$ cat src/rtl/demosaic_window_ctrl_pkg.sv
// Shared types for the demosaic window controller: FSM encoding, Bayer
// colour codes and the tag that travels with each 3x3 window.
package demosaic_window_ctrl_pkg;

    localparam int COORD_W = 12;

    typedef enum logic [1:0] {
        ST_IDLE   = 2'd0,
        ST_ACTIVE = 2'd1,
        ST_FLUSH  = 2'd2
    } state_t;

    typedef enum logic [1:0] {
        BAYER_R  = 2'd0,
        BAYER_GR = 2'd1,
        BAYER_GB = 2'd2,
        BAYER_B  = 2'd3
    } bayer_t;

    // Position and framing information registered alongside win_valid.
    typedef struct packed {
        logic [COORD_W-1:0] cx;
        logic [COORD_W-1:0] cy;
        logic [1:0]         phase;
        logic               sof;
        logic               eol;
        logic               eof;
    } win_tag_t;

    // The colour at (x,y) flips between R/Gr or Gb/B with column parity
    // and between the two rows with row parity, so XOR with the origin colour.
    function automatic logic [1:0] bayer_phase(input logic [1:0]         base,
                                               input logic [COORD_W-1:0] cx,
                                               input logic [COORD_W-1:0] cy);
        return base ^ {cy[0], cx[0]};
    endfunction

endpackage

$ cat src/rtl/demosaic_pos_counter.sv
// Column/row position counter for a raster of IMG_W x IMG_H pixels.
// 'start' accepts pixel (0,0) and points at (1,0); 'advance' steps past
// the current pixel, wrapping at line and frame ends.
module demosaic_pos_counter
    import demosaic_window_ctrl_pkg::*;
#(
    parameter int IMG_W = 640,
    parameter int IMG_H = 480
) (
    input  logic               clk,
    input  logic               rst,
    input  logic               start,
    input  logic               advance,
    output logic [COORD_W-1:0] col,
    output logic [COORD_W-1:0] row,
    output logic               frame_last
);

    logic col_last;
    logic row_last;

    assign col_last   = (col == COORD_W'(IMG_W - 1));
    assign row_last   = (row == COORD_W'(IMG_H - 1));
    assign frame_last = col_last && row_last;

    // Position update: restart wins over a normal step; the last pixel of
    // the frame wraps both coordinates back to the origin.
    always_ff @(posedge clk or posedge rst) begin
        if (rst) begin
            col <= '0;
            row <= '0;
        end else if (start) begin
            // NOTE: sequential state uses <= so every flop samples the
            // pre-edge values regardless of statement order.
            col <= COORD_W'(1);
            row <= '0;
        end else if (advance) begin
            if (col_last) begin
                col <= '0;
                row <= row_last ? '0 : row + COORD_W'(1);
            end else begin
                col <= col + COORD_W'(1);
            end
        end
    end

endmodule

$ cat src/rtl/demosaic_window_ctrl.sv
// Control for a 3x3 demosaic window: decides when the window shift
// registers move, tracks the frame position and flags each window whose
// centre is an interior pixel together with its coordinates and colour.
module demosaic_window_ctrl
    import demosaic_window_ctrl_pkg::*;
#(
    parameter int         IMG_W = 640,
    parameter int         IMG_H = 480,
    parameter logic [1:0] BAYER = 2'd0
) (
    input  logic               clk,
    input  logic               rst,
    input  logic               in_valid,
    input  logic               in_sof,
    output logic               shift_en,
    output logic               win_valid,
    output logic [COORD_W-1:0] center_x,
    output logic [COORD_W-1:0] center_y,
    output logic [1:0]         phase,
    output logic               out_sof,
    output logic               out_eol,
    output logic               out_eof,
    output logic               busy,
    output logic               err_sof
);

    state_t             state;
    win_tag_t           tag;
    logic [COORD_W-1:0] col;
    logic [COORD_W-1:0] row;
    logic               frame_last;
    logic               cnt_start;
    logic               cnt_advance;
    logic               win_fire;
    logic [COORD_W-1:0] cx_next;
    logic [COORD_W-1:0] cy_next;

    // A frame (re)starts on any sof pixel while idle or mid-frame; ordinary
    // pixels only count while a frame is active.
    assign cnt_start   = in_valid && in_sof && (state == ST_IDLE || state == ST_ACTIVE);
    assign cnt_advance = in_valid && !in_sof && (state == ST_ACTIVE);

    // The window moves on every accepted pixel, including the sof pixel.
    assign shift_en = in_valid && (state == ST_ACTIVE || (state == ST_IDLE && in_sof));

    // Once pixel (col,row) with col,row >= 2 enters, the window is centred
    // one pixel up and to the left of it.
    assign win_fire = cnt_advance && (col >= COORD_W'(2)) && (row >= COORD_W'(2));
    assign cx_next  = col - COORD_W'(1);
    assign cy_next  = row - COORD_W'(1);

    demosaic_pos_counter #(
        .IMG_W (IMG_W),
        .IMG_H (IMG_H)
    ) u_pos (
        .clk        (clk),
        .rst        (rst),
        .start      (cnt_start),
        .advance    (cnt_advance),
        .col        (col),
        .row        (row),
        .frame_last (frame_last)
    );

    // Frame FSM plus registered window outputs; the tag holds its position
    // between windows while the framing pulses clear after one cycle.
    always_ff @(posedge clk or posedge rst) begin
        if (rst) begin
            state     <= ST_IDLE;
            win_valid <= 1'b0;
            err_sof   <= 1'b0;
            tag       <= '0;
        end else begin
            win_valid <= win_fire;
            err_sof   <= in_valid && in_sof && (state == ST_ACTIVE);

            if (win_fire) begin
                tag.cx    <= cx_next;
                tag.cy    <= cy_next;
                tag.phase <= bayer_phase(BAYER, cx_next, cy_next);
                tag.sof   <= (cx_next == COORD_W'(1)) && (cy_next == COORD_W'(1));
                tag.eol   <= (cx_next == COORD_W'(IMG_W - 2));
                tag.eof   <= (cx_next == COORD_W'(IMG_W - 2)) && (cy_next == COORD_W'(IMG_H - 2));
            end else begin
                tag.sof <= 1'b0;
                tag.eol <= 1'b0;
                tag.eof <= 1'b0;
            end

            case (state)
                ST_IDLE: begin
                    if (in_valid && in_sof) state <= ST_ACTIVE;
                end
                ST_ACTIVE: begin
                    if (cnt_advance && frame_last) state <= ST_FLUSH;
                end
                ST_FLUSH: begin
                    state <= ST_IDLE;
                end
                default: begin
                    state <= ST_IDLE;
                end
            endcase
        end
    end

    assign center_x = tag.cx;
    assign center_y = tag.cy;
    assign phase    = tag.phase;
    assign out_sof  = tag.sof;
    assign out_eol  = tag.eol;
    assign out_eof  = tag.eof;
    assign busy     = (state != ST_IDLE);

endmodule

$ cat config.mk
export PLATFORM = asap7
export DESIGN_NAME = demosaic_window_ctrl
export DESIGN_NICKNAME = d
export VERILOG_FILES = /design/src/rtl/demosaic_window_ctrl_pkg.sv /design/src/rtl/demosaic_pos_counter.sv /design/src/rtl/demosaic_window_ctrl.sv
export SDC_FILE = /design/constraint.sdc
export NUM_CORES = 1
export LEC_CHECK = 0
export BUFFER_PORTS_ARGS = -buffer_cell BUFx3_ASAP7_75t_R
export CORE_ASPECT_RATIO = 0.7
export CORE_UTILIZATION = 54
export CORNER = BC
export DETAILED_ROUTE_END_ITERATION = 10
export GPL_ROUTABILITY_DRIVEN = 0
export PLACE_DENSITY = 0.78
export SYNTH_ARGS = -nofsm -noshare
export SYNTH_HDL_FRONTEND = slang
export SYNTH_SLANG_ARGS = --single-unit
$ cat constraint.sdc
# times in ps, capacitances in fF
create_clock -name clk -period 219 [get_ports clk]
set_input_delay 21.9 -clock clk [delete_from_list [all_inputs] [get_ports clk]]
set_output_delay 21.9 -clock clk [all_outputs]
set_load 3 [all_outputs]
==> impl_metrics.yaml, run 1 <==
detailed_routing:
  wl_m3_um: 403
  m4RoutedLength_um: 108
  drt_wirelength_um: 924
  post_drt_via_cell_ratio: 6.60
  top_layer_used: "M5"
  drt_iter0_markers: 39
  routed_antenna_nets: 0
  route.detailed.drc: 0
  detailedRoute.firstPassIterationCount: 4
  total_via_count_after_detailed_routing: 3456
  wl_m2_um: 396
  routed_wl_per_cell_um: 1.76
synthesis:
  synth.most_common_cell: "DFFASRHQNx1_ASAP7_75t_R"
  mappedNetlistArea_um2: 49.1
  post_synth_num_cell_types: 35
  dominantRegCellSynth: "DFFASRHQNx1_ASAP7_75t_R"
  yosysTopAreaCell: "DFFASRHQNx1_ASAP7_75t_R"
  synthesis.instances: 350
  syn_avg_cell_area_um2: 0.140
  netlist_top_cells_count: "DFFASRHQNx1_ASAP7_75t_R (55), INVx1_ASAP7_75t_R (49), AND2x2_ASAP7_75t_R (31)"
  synth_top_cells_by_area: "DFFASRHQNx1_ASAP7_75t_R (42%), XNOR2x2_ASAP7_75t_R (6.9%), AND2x2_ASAP7_75t_R (5.5%)"
  synth_sequential_area_ratio_pct: 42.4
  synth_seq_cells: 55
  synth.yosys.warnings: 1
  post-synth-top-area-fraction_pct: 42.4
  ys_async_sr_fraction_pct: 100
clocking:
  clock_tree_from_tritoncts: "done"
  cts.path.max_buffers: 2
  clock_latency_ps: 46
  clkSlewWorstSetupHoldPaths_ps: 25
  cts-hold-fix-buffers: 0
  cts-htree-levels: 2
  numCtsBuffers: 5
  ctsRootBufferMaster: "BUFx4_ASAP7_75t_R"
  clock_sinks: 55
power:
  share_comb_of_total_power_pct: 38.8
  power_frac_seq_pct: 40.7
  power.static_leakage_uw: 0.0347
  net-switching-power_uw: 339
  clkPwrFrac_pct: 20.4
  pwr_density_cell_mw_per_mm2: 16300
  switching_share_pct: 35.4
  internal_power_uw: 619
  vdd.ir_drop.worst_uv: 4860
floorplanning:
  initial_core_util_pct: 55.3
  design.die.area_um2: 134
  die-height_um: 9.98
  core_box_area_um2: 88.8
  ioPinCount: 37
  std_cell_rows: 29
  chipWidth_um: 13.4
timing:
  setup_viol: 1
  slew-limit-headroom_pct: 60.3
  postLayoutSetupSlackWorst_ps: -1.12
  worstMarginPinSlew_ps: 127
  slew_violations: 0
  layout_worst_path_cycle_share_pct: 101
  hold_violations: 0
  clock-skew-final_ps: 3.57
  max_freq_mhz: 4540
  hold_slack_ps: 5.85
  rsz0062_at_grt: "true"
  period_needed_ps: 220
grt:
  grt.overflow.total: 0
  grt_pass1_vias: 3115
  grtUsageTotal_pct: 8.87
  grt_start_max_net_pins: 56
  grt_first_pass_wirelength_um: 1520
critical_path:
  category_of_cells_accounting_for_the_largest_share_of_critical_path_delay: "simple AND/OR/NAND/NOR gates"
  r2r_slack_ps: -1
  worst-endpoint-required_ps: 253
  crit_slowest_cell: "DFFASRHQNx1_ASAP7_75t_R"
  startpoint_type: "register"
  critical_path_peak_fanout: 7
  cp_num_buf_inv: 0
  worst-endpoint-arrival_ps: 254
  timing.critical_path.cells: "OR4x1 > OR4x2 > OR5x1 > XOR2x2 > AND2x2"
  cp-end-kind: "register"
  regToRegStartpoint: "u_pos.col[1]"
  worstSetupStartpoint: "u_pos.col[1]"
  worst_path_largest_cell_delay_ps: 59
  worst-setup-path-type: "register to register"
outcome:
  outcome: "finished, violations left"
  failed_checks: "negative setup slack"
min_path:
  min-delay-path-class: "input pin to asynchronous set/reset pin"
place:
  io_buffer_count: 36
  dp_hpwl_um: 726
  numPlacedInstances: 511
layout:
  final-instance-count-excl-fill: 524
  nets: 469
  synthToLayoutAreaGrowth_pct: 19.6
  fill_cells: 480
  layout-drive-gt1-share_pct: 38.0
  utilization_after_layout_pct: 66.2
  num_antenna_cells: 0
job:
  max-cap-violations: 0
power groups by stage:
| stage | Combinational (uW) | Sequential (uW) | Clock (uW) |
|---|---|---|---|
| floorplan | 252 | 394 | 0 |
| global placement | 366 | 399 | 0 |
| detailed placement | 369 | 400 | 0 |
| CTS | 370 | 391 | 198 |
| global route | 389 | 394 | 209 |
| finish | 372 | 390 | 196 |
cell families after synthesis:
group	Yosys count	synth area share [%]
AND/OR/NAND/NOR	136	27.6
buffers and inverters	79	9.79
flip-flops	55	42.4
AO/OA/AOI/OAI	52	11.2
XOR/XNOR	27	8.84
other	1	0.0890
path summary, 6_finish.rpt:
check | depth (start not counted) | end
min | 3 | win_valid
min in group clk | 4 | u_pos.col[0]
max reg2reg | 5 | u_pos.row[3]
max in group asynchronous | 3 | u_pos.row[6]
min reg2reg | 1 | center_x[7]
max | 5 | u_pos.row[3]
worst register-to-register path, stage delays in order (launching register included):
cell and delay (ps):
DFFASRHQNx1_ASAP7_75t_R 59, OR4x1_ASAP7_75t_R 38, OR4x2_ASAP7_75t_R 39, OR5x1_ASAP7_75t_R 33, XOR2x2_ASAP7_75t_R 26, AND2x2_ASAP7_75t_R 14
state kept, by name, indices dropped and copies added (netlist names):
signal / flops
out_eol: 1
center_x: 12
out_eof: 1
err_sof: 1
out_sof: 1
center_y: 12
u_pos.row: 12
u_pos.col: 12
state: 2
win_valid: 1
routing by layer:
layer	track usage, %	vias to the layer above
M7	0	-
M2	23.7	1887
M3	15.6	217
M1	-	1332
M5	1.82	0
M6	0	0
M4	2.54	20
stage by stage:
| stage | power [uW] | setup slack, ps | setup TNS [ps] | instance area (um2) |
|---|---|---|---|---|
| 2_1_floorplan | 647 | -1.43 | -2.08 | 51.5 |
| 3_3_place_gp | 765 | 3.60 | 0 | 57.5 |
| 3_5_place_dp | 770 | 0.955 | 0 | 57.5 |
| 4_1_cts | 959 | -1.28 | -2.22 | 58.3 |
| 5_1_grt | 992 | -5.05 | -10.7 | 58.8 |
| 6_report | 958 | -1.12 | -1.12 | 58.8 |
cell usage in the layout, fill, tap and decap left out, types with 2 or more instances in the layout:
cell,count
OR4x1_ASAP7_75t_R,8
OA21x2_ASAP7_75t_R,8
XOR2x2_ASAP7_75t_R,5
OAI21x1_ASAP7_75t_R,4
XNOR2x2_ASAP7_75t_R,21
OR5x1_ASAP7_75t_R,7
AND5x2_ASAP7_75t_R,4
INVx1_ASAP7_75t_R,49
AND5x1_ASAP7_75t_R,7
AO21x1_ASAP7_75t_R,27
NOR2x1_ASAP7_75t_R,12
BUFx4_ASAP7_75t_R,5
BUFx3_ASAP7_75t_R,80
AO31x2_ASAP7_75t_R,2
AOI21x1_ASAP7_75t_R,6
TIEHIx1_ASAP7_75t_R,55
AND4x1_ASAP7_75t_R,13
OR3x1_ASAP7_75t_R,7
OR2x2_ASAP7_75t_R,10
BUFx6f_ASAP7_75t_R,3
AND3x1_ASAP7_75t_R,20
DFFASRHQNx1_ASAP7_75t_R,55
AO22x1_ASAP7_75t_R,2
AND2x2_ASAP7_75t_R,31
NAND2x1_ASAP7_75t_R,13
area by class of cell:
class / count / area [um2] / share of cell area [%]
multi-input combinational: 215 / 23.4 / 39.9
clock inverter: 2 / 0.190 / 0.322
sequential: 55 / 20.8 / 35.5
clock buffer: 6 / 0.583 / 0.992
tie: 55 / 2.41 / 4.09
tap: 58 / 1.69 / 2.88
timing repair buffer: 83 / 7.44 / 12.6
inverter: 50 / 2.20 / 3.75
what timing repair did:
action                     in CTS  in global routing
setup buffers                   0                  5
setup endpoints to repair       2                  9
resized for setup               0                  0
pin swaps                       2                  4
gates cloned                    0                  0
Power figures use the tool's default switching activity.
==> run 2, diff against run 1 <==
--- a/config.mk
+++ b/config.mk
@@ -11,6 +11,7 @@
 export CORNER = BC
 export DETAILED_ROUTE_END_ITERATION = 10
 export GPL_ROUTABILITY_DRIVEN = 0
+export MAX_ROUTING_LAYER = M5
 export PLACE_DENSITY = 0.78
 export SYNTH_ARGS = -nofsm -noshare
 export SYNTH_HDL_FRONTEND = slang
==> run 2 against run 1 <==
- the flow still finishes with violations (negative setup slack)
- clock power barely moved
- cell count is 0.38% lower
- worst setup slack worse by 0.70 ps
- first-iteration DRC count grew 36%
- clock skew fell by 0.093 ps
- combinational power is 1% lower
- cell area decreased by 0.37%
==> impl_metrics.yaml, run 2 (same netlist as run 1, synthesis figures left out) <==
outcome:
  outcome: "finished, violations left"
  failed_checks: "negative setup slack"
timing:
  hold_slack_ps: 6.68
  clock-skew-final_ps: 3.48
  period_needed_ps: 221
  slew-limit-headroom_pct: 62.0
  rsz0062_at_grt: "true"
  hold_violations: 0
  max_freq_mhz: 4530
  postLayoutSetupSlackWorst_ps: -1.82
  setup_viol: 2
  slew_violations: 0
  layout_worst_path_cycle_share_pct: 101
  worstMarginPinSlew_ps: 122
grt:
  grt_start_max_net_pins: 56
  grtUsageTotal_pct: 11.4
  grt_first_pass_wirelength_um: 1510
  grt_pass1_vias: 3082
  grt.overflow.total: 0
place:
  dp_hpwl_um: 725
  io_buffer_count: 36
  numPlacedInstances: 511
min_path:
  min-delay-path-class: "input pin to asynchronous set/reset pin"
detailed_routing:
  drt_wirelength_um: 925
  drt_iter0_markers: 53
  total_via_count_after_detailed_routing: 3513
  routed_wl_per_cell_um: 1.77
  wl_m2_um: 393
  m4RoutedLength_um: 118
  route.detailed.drc: 0
  detailedRoute.firstPassIterationCount: 3
  routed_antenna_nets: 0
  post_drt_via_cell_ratio: 6.73
  wl_m3_um: 400
power:
  switching_share_pct: 35.4
  power_frac_seq_pct: 40.9
  internal_power_uw: 616
  vdd.ir_drop.worst_uv: 4120
  net-switching-power_uw: 338
  pwr_density_cell_mw_per_mm2: 16300
  share_comb_of_total_power_pct: 38.6
  power.static_leakage_uw: 0.0345
  clkPwrFrac_pct: 20.5
clocking:
  cts.path.max_buffers: 2
  ctsRootBufferMaster: "BUFx4_ASAP7_75t_R"
  clock_latency_ps: 45
  numCtsBuffers: 5
  clock_sinks: 55
  clock_tree_from_tritoncts: "done"
  clkSlewWorstSetupHoldPaths_ps: 24
  cts-htree-levels: 2
layout:
  final-instance-count-excl-fill: 522
  layout-drive-gt1-share_pct: 37.9
  nets: 467
  mostFrequentLayoutCells: "BUFx3_ASAP7_75t_R (79), DFFASRHQNx1_ASAP7_75t_R (55), TIEHIx1_ASAP7_75t_R (55)"
  mostFrequentLayoutCell: "BUFx3_ASAP7_75t_R"
  num_antenna_cells: 0
  synthToLayoutAreaGrowth_pct: 19.2
critical_path:
  worst-setup-path-type: "register to register"
  worst-endpoint-required_ps: 253
  worst-endpoint-arrival_ps: 254
  category_of_cells_accounting_for_the_largest_share_of_critical_path_delay: "simple AND/OR/NAND/NOR gates"
  worst_path_largest_cell_delay_ps: 60
  crit_slowest_cell: "DFFASRHQNx1_ASAP7_75t_R"
  critical_path_peak_fanout: 7
  cp_num_buf_inv: 0
  cp-end-kind: "register"
  startpoint_type: "register"
  timing.critical_path.cells: "OR4x1 > OR4x2 > OR5x1 > XOR2x2 > AND2x2"
floorplanning:
  core_box_area_um2: 88.8
  design.die.area_um2: 134
  ioPinCount: 37
  initial_core_util_pct: 55.3
  die-height_um: 9.98
  chipWidth_um: 13.4
  std_cell_rows: 29
job:
  max-cap-violations: 0
-- run 2: final cells by class --
type	count	area [um2]
Clock buffer	6	0.583
Timing Repair Buffer	81	7.20
Multi-Input combinational cell	215	23.4
Fill cell	456	30.2
Sequential cell	55	20.8
Clock inverter	2	0.190
Tap cell	58	1.69
Inverter	50	2.20
Tie cell	55	2.41
-- run 2: final timing paths --
kind / start / endpoint / slack [ps] / cells after the start
worst max-delay path: u_pos.col[1] / u_pos.row[3] / -2 / 5
worst min-delay path: rst / win_valid / 7 / 3
worst max register to register: u_pos.col[1] / u_pos.row[3] / -2 / 5
worst min register to register: center_x[7] / center_x[7] / 40 / 1
max in group asynchronous: rst / u_pos.row[6] / 181 / 3
min in group clk: in_sof / u_pos.col[0] / 9 / 4
-- run 2: repair_timing --
item	4_1_cts	5_1_grt
endpoints found under the setup margin	2	11
resized for setup	0	1
setup buffers	1	2
pin swaps	4	6
hold buffers	0	0
-- run 2: power groups by stage --
stage	clock network, uW	logic (uW)	registers (uW)
floorplan	0	252	394
global placement	0	366	399
detailed placement	0	369	400
CTS	197	370	391
global route	208	385	394
finish	196	368	391
-- run 2: layer usage --
metal	vias up	global-route usage [%]	part of all wire, %
M3	246	15.5	43
M1	1326	-	-
M2	1921	23.6	42
M5	0	1.34	1.3
M7	-	-	0
M4	20	2.66	13
M6	0	-	0
-- run 2: tightest hold or removal path, stage by stage --
cell and delay, ps:
BUFx3_ASAP7_75t_R 10, INVx1_ASAP7_75t_R 5, BUFx3_ASAP7_75t_R 47
-- run 2: through the flow --
stage | cell area (um2) | TNS (ps) | util [%] | power (uW) | setup WS, ps
finish | 58.6 | -2.20 | 66.0 | 954 | -1.82
global route | 58.6 | -7.90 | 66.0 | 987 | -4.00
CTS | 58.4 | -0.300 | 65.7 | 958 | -0.300
detailed placement | 57.5 | 0 | 64.8 | 769 | 0.679
global placement | 57.5 | 0 | 64.8 | 765 | 3.57
floorplan | 51.5 | -2.08 | - | 647 | -1.43
==> run 3, diff against run 2 <==
--- a/config.mk
+++ b/config.mk
@@ -16,3 +16,4 @@
 export SYNTH_ARGS = -nofsm -noshare
 export SYNTH_HDL_FRONTEND = slang
 export SYNTH_SLANG_ARGS = --single-unit
+export TNS_END_PERCENT = 10
==> run 3 against run 2 <==
- the flow still finishes with violations (negative setup slack)
- non-clock buffer count is 4 lower
- sequential share of layout area is 0.15 points higher
- cell count is 0.77% lower
- wire length is 2.6% higher
- core utilization is 0.28 points lower
- count of clock-buffer cells in the layout stayed put
- critical path type unchanged
- highest routed layer unchanged
==> impl_metrics.yaml, run 3 (same netlist as run 1, synthesis figures left out) <==
critical_path:
  category_of_cells_accounting_for_the_largest_share_of_critical_path_delay: "simple AND/OR/NAND/NOR gates"
  critical_path_peak_fanout: 6
  worst_path_largest_cell_delay_ps: 55
  regToRegStartpoint: "u_pos.col[0]"
  worst-endpoint-arrival_ps: 252
  cp.depth: 5
  worst-setup-path-type: "register to register"
  crit_slowest_cell: "DFFASRHQNx1_ASAP7_75t_R"
  worst-endpoint-required_ps: 252
  ff2ff_path_depth: 5
  r2r-end: "u_pos.row[3]"
  timing.critical_path.cells: "OR4x1 > OR4x2 > OR5x1 > XOR2x2 > AND2x2"
  r2r_slack_ps: -0.3
  cp_num_buf_inv: 0
  startpoint_type: "register"
  cp-end-kind: "register"
timing:
  slew-limit-headroom_pct: 59.1
  clock-skew-final_ps: 2.94
  hold_violations: 0
  slew_violations: 0
  setup_total_negative_slack_ps: -0.429
  worstMarginPinSlew_ps: 131
  setup_viol: 2
  postLayoutSetupSlackWorst_ps: -0.300
  hold_slack_ps: 6.87
  rsz0062_at_grt: "true"
  period_needed_ps: 219
  layout_worst_path_cycle_share_pct: 100
  max_freq_mhz: 4560
floorplanning:
  ioPinCount: 37
  design.die.area_um2: 134
  chipWidth_um: 13.4
  initial_core_util_pct: 55.3
  core_box_area_um2: 88.8
  die-height_um: 9.98
  std_cell_rows: 29
detailed_routing:
  m4RoutedLength_um: 98
  post_drt_via_cell_ratio: 6.75
  wl_m3_um: 438
  detailedRoute.firstPassIterationCount: 3
  drt_iter0_markers: 65
  total_via_count_after_detailed_routing: 3497
  wl_m2_um: 404
  routed_antenna_nets: 0
  drt_wirelength_um: 949
  routed_wl_per_cell_um: 1.83
  route.detailed.drc: 0
clocking:
  clock_sinks: 55
  numCtsBuffers: 5
  ctsRootBufferMaster: "BUFx4_ASAP7_75t_R"
  clkSlewWorstSetupHoldPaths_ps: 24
  cts.path.max_buffers: 2
  cts-hold-fix-buffers: 0
  clock_latency_ps: 44
  cts-htree-levels: 2
  clock_tree_from_tritoncts: "done"
layout:
  fill_cells: 514
  layout-drive-gt1-share_pct: 37.2
  num_antenna_cells: 0
  synthToLayoutAreaGrowth_pct: 18.7
  multi_input_comb_area_um2: 23.4
  mostFrequentLayoutCell: "BUFx3_ASAP7_75t_R"
  nets: 463
  final-seq-area_um2: 20.8
  mostFrequentLayoutCells: "BUFx3_ASAP7_75t_R (75), DFFASRHQNx1_ASAP7_75t_R (55), TIEHIx1_ASAP7_75t_R (55)"
  utilization_after_layout_pct: 65.7
  finish.instance_area_um2: 58.3
power:
  pwr_density_cell_mw_per_mm2: 16700
  total_power_uw: 974
  vdd.ir_drop.worst_uv: 4890
  power.static_leakage_uw: 0.0337
min_path:
  min-delay-path-class: "input pin to asynchronous set/reset pin"
outcome:
  outcome: "finished, violations left"
  failed_checks: "negative setup slack"
place:
  dp_hpwl_um: 741
  dp_area_um2: 57.1
  io_buffer_count: 36
grt:
  grtUsageTotal_pct: 11.7
  grt_pass1_vias: 3216
  grt.overflow.total: 0
  grt_start_max_net_pins: 56
  grt_first_pass_wirelength_um: 1550
job:
  max-cap-violations: 0
[run 3: worst max-delay path by stage]
stage / startpoint / end
global route: u_pos.col[0] / u_pos.row[3]
CTS: u_pos.col[0] / u_pos.row[11]
global placement: u_pos.col[1] / u_pos.row[3]
detailed placement: u_pos.col[1] / u_pos.row[11]
floorplan: u_pos.col[0] / u_pos.row[3]
finish: u_pos.col[0] / u_pos.row[3]
[run 3: metal layers]
metal	vias up	part of all wire, %	GRT usage, %
M3	229	46	17.2
M5	0	0.84	1.02
M4	12	10	2.27
M1	1318	-	-
M2	1938	43	23.4
M7	-	0	-
M6	0	0	-
[run 3: layout make-up]
type / instances / area share [%]
clock buffer: 6 / 1.18
clock inverter: 2 / 0.325
inverter: 50 / 3.80
multi-input combinational: 215 / 40.2
sequential: 55 / 35.8
tap: 58 / 2.90
tie: 55 / 4.13
timing repair buffer: 77 / 11.8
[run 3: worst min-delay path, cell delays in order]
cell,delay (ps)
BUFx3_ASAP7_75t_R,10
INVx1_ASAP7_75t_R,5
BUFx3_ASAP7_75t_R,46
[run 3: power breakdown]
group / internal [uW] / total, uW / switching [uW]
logic: 187 / 375 / 188
clock network: 82.8 / 210 / 127
registers: 365 / 390 / 24.4
total: 635 / 974 / 339
[run 3: repair_timing]
item | in CTS | in global routing
endpoints found under the setup margin | 7 | 9
setup buffers | 2 | 1
gates resized for setup | 0 | 1
pin swaps | 1 | 4
[run 3: through the flow]
step                      cells  worst slack [ps]
after floorplan             404             -1.43
after global placement      507              2.31
after detailed placement    507             -3.13
after CTS                   517            -0.480
after global routing        518             -4.55
final                       518            -0.300
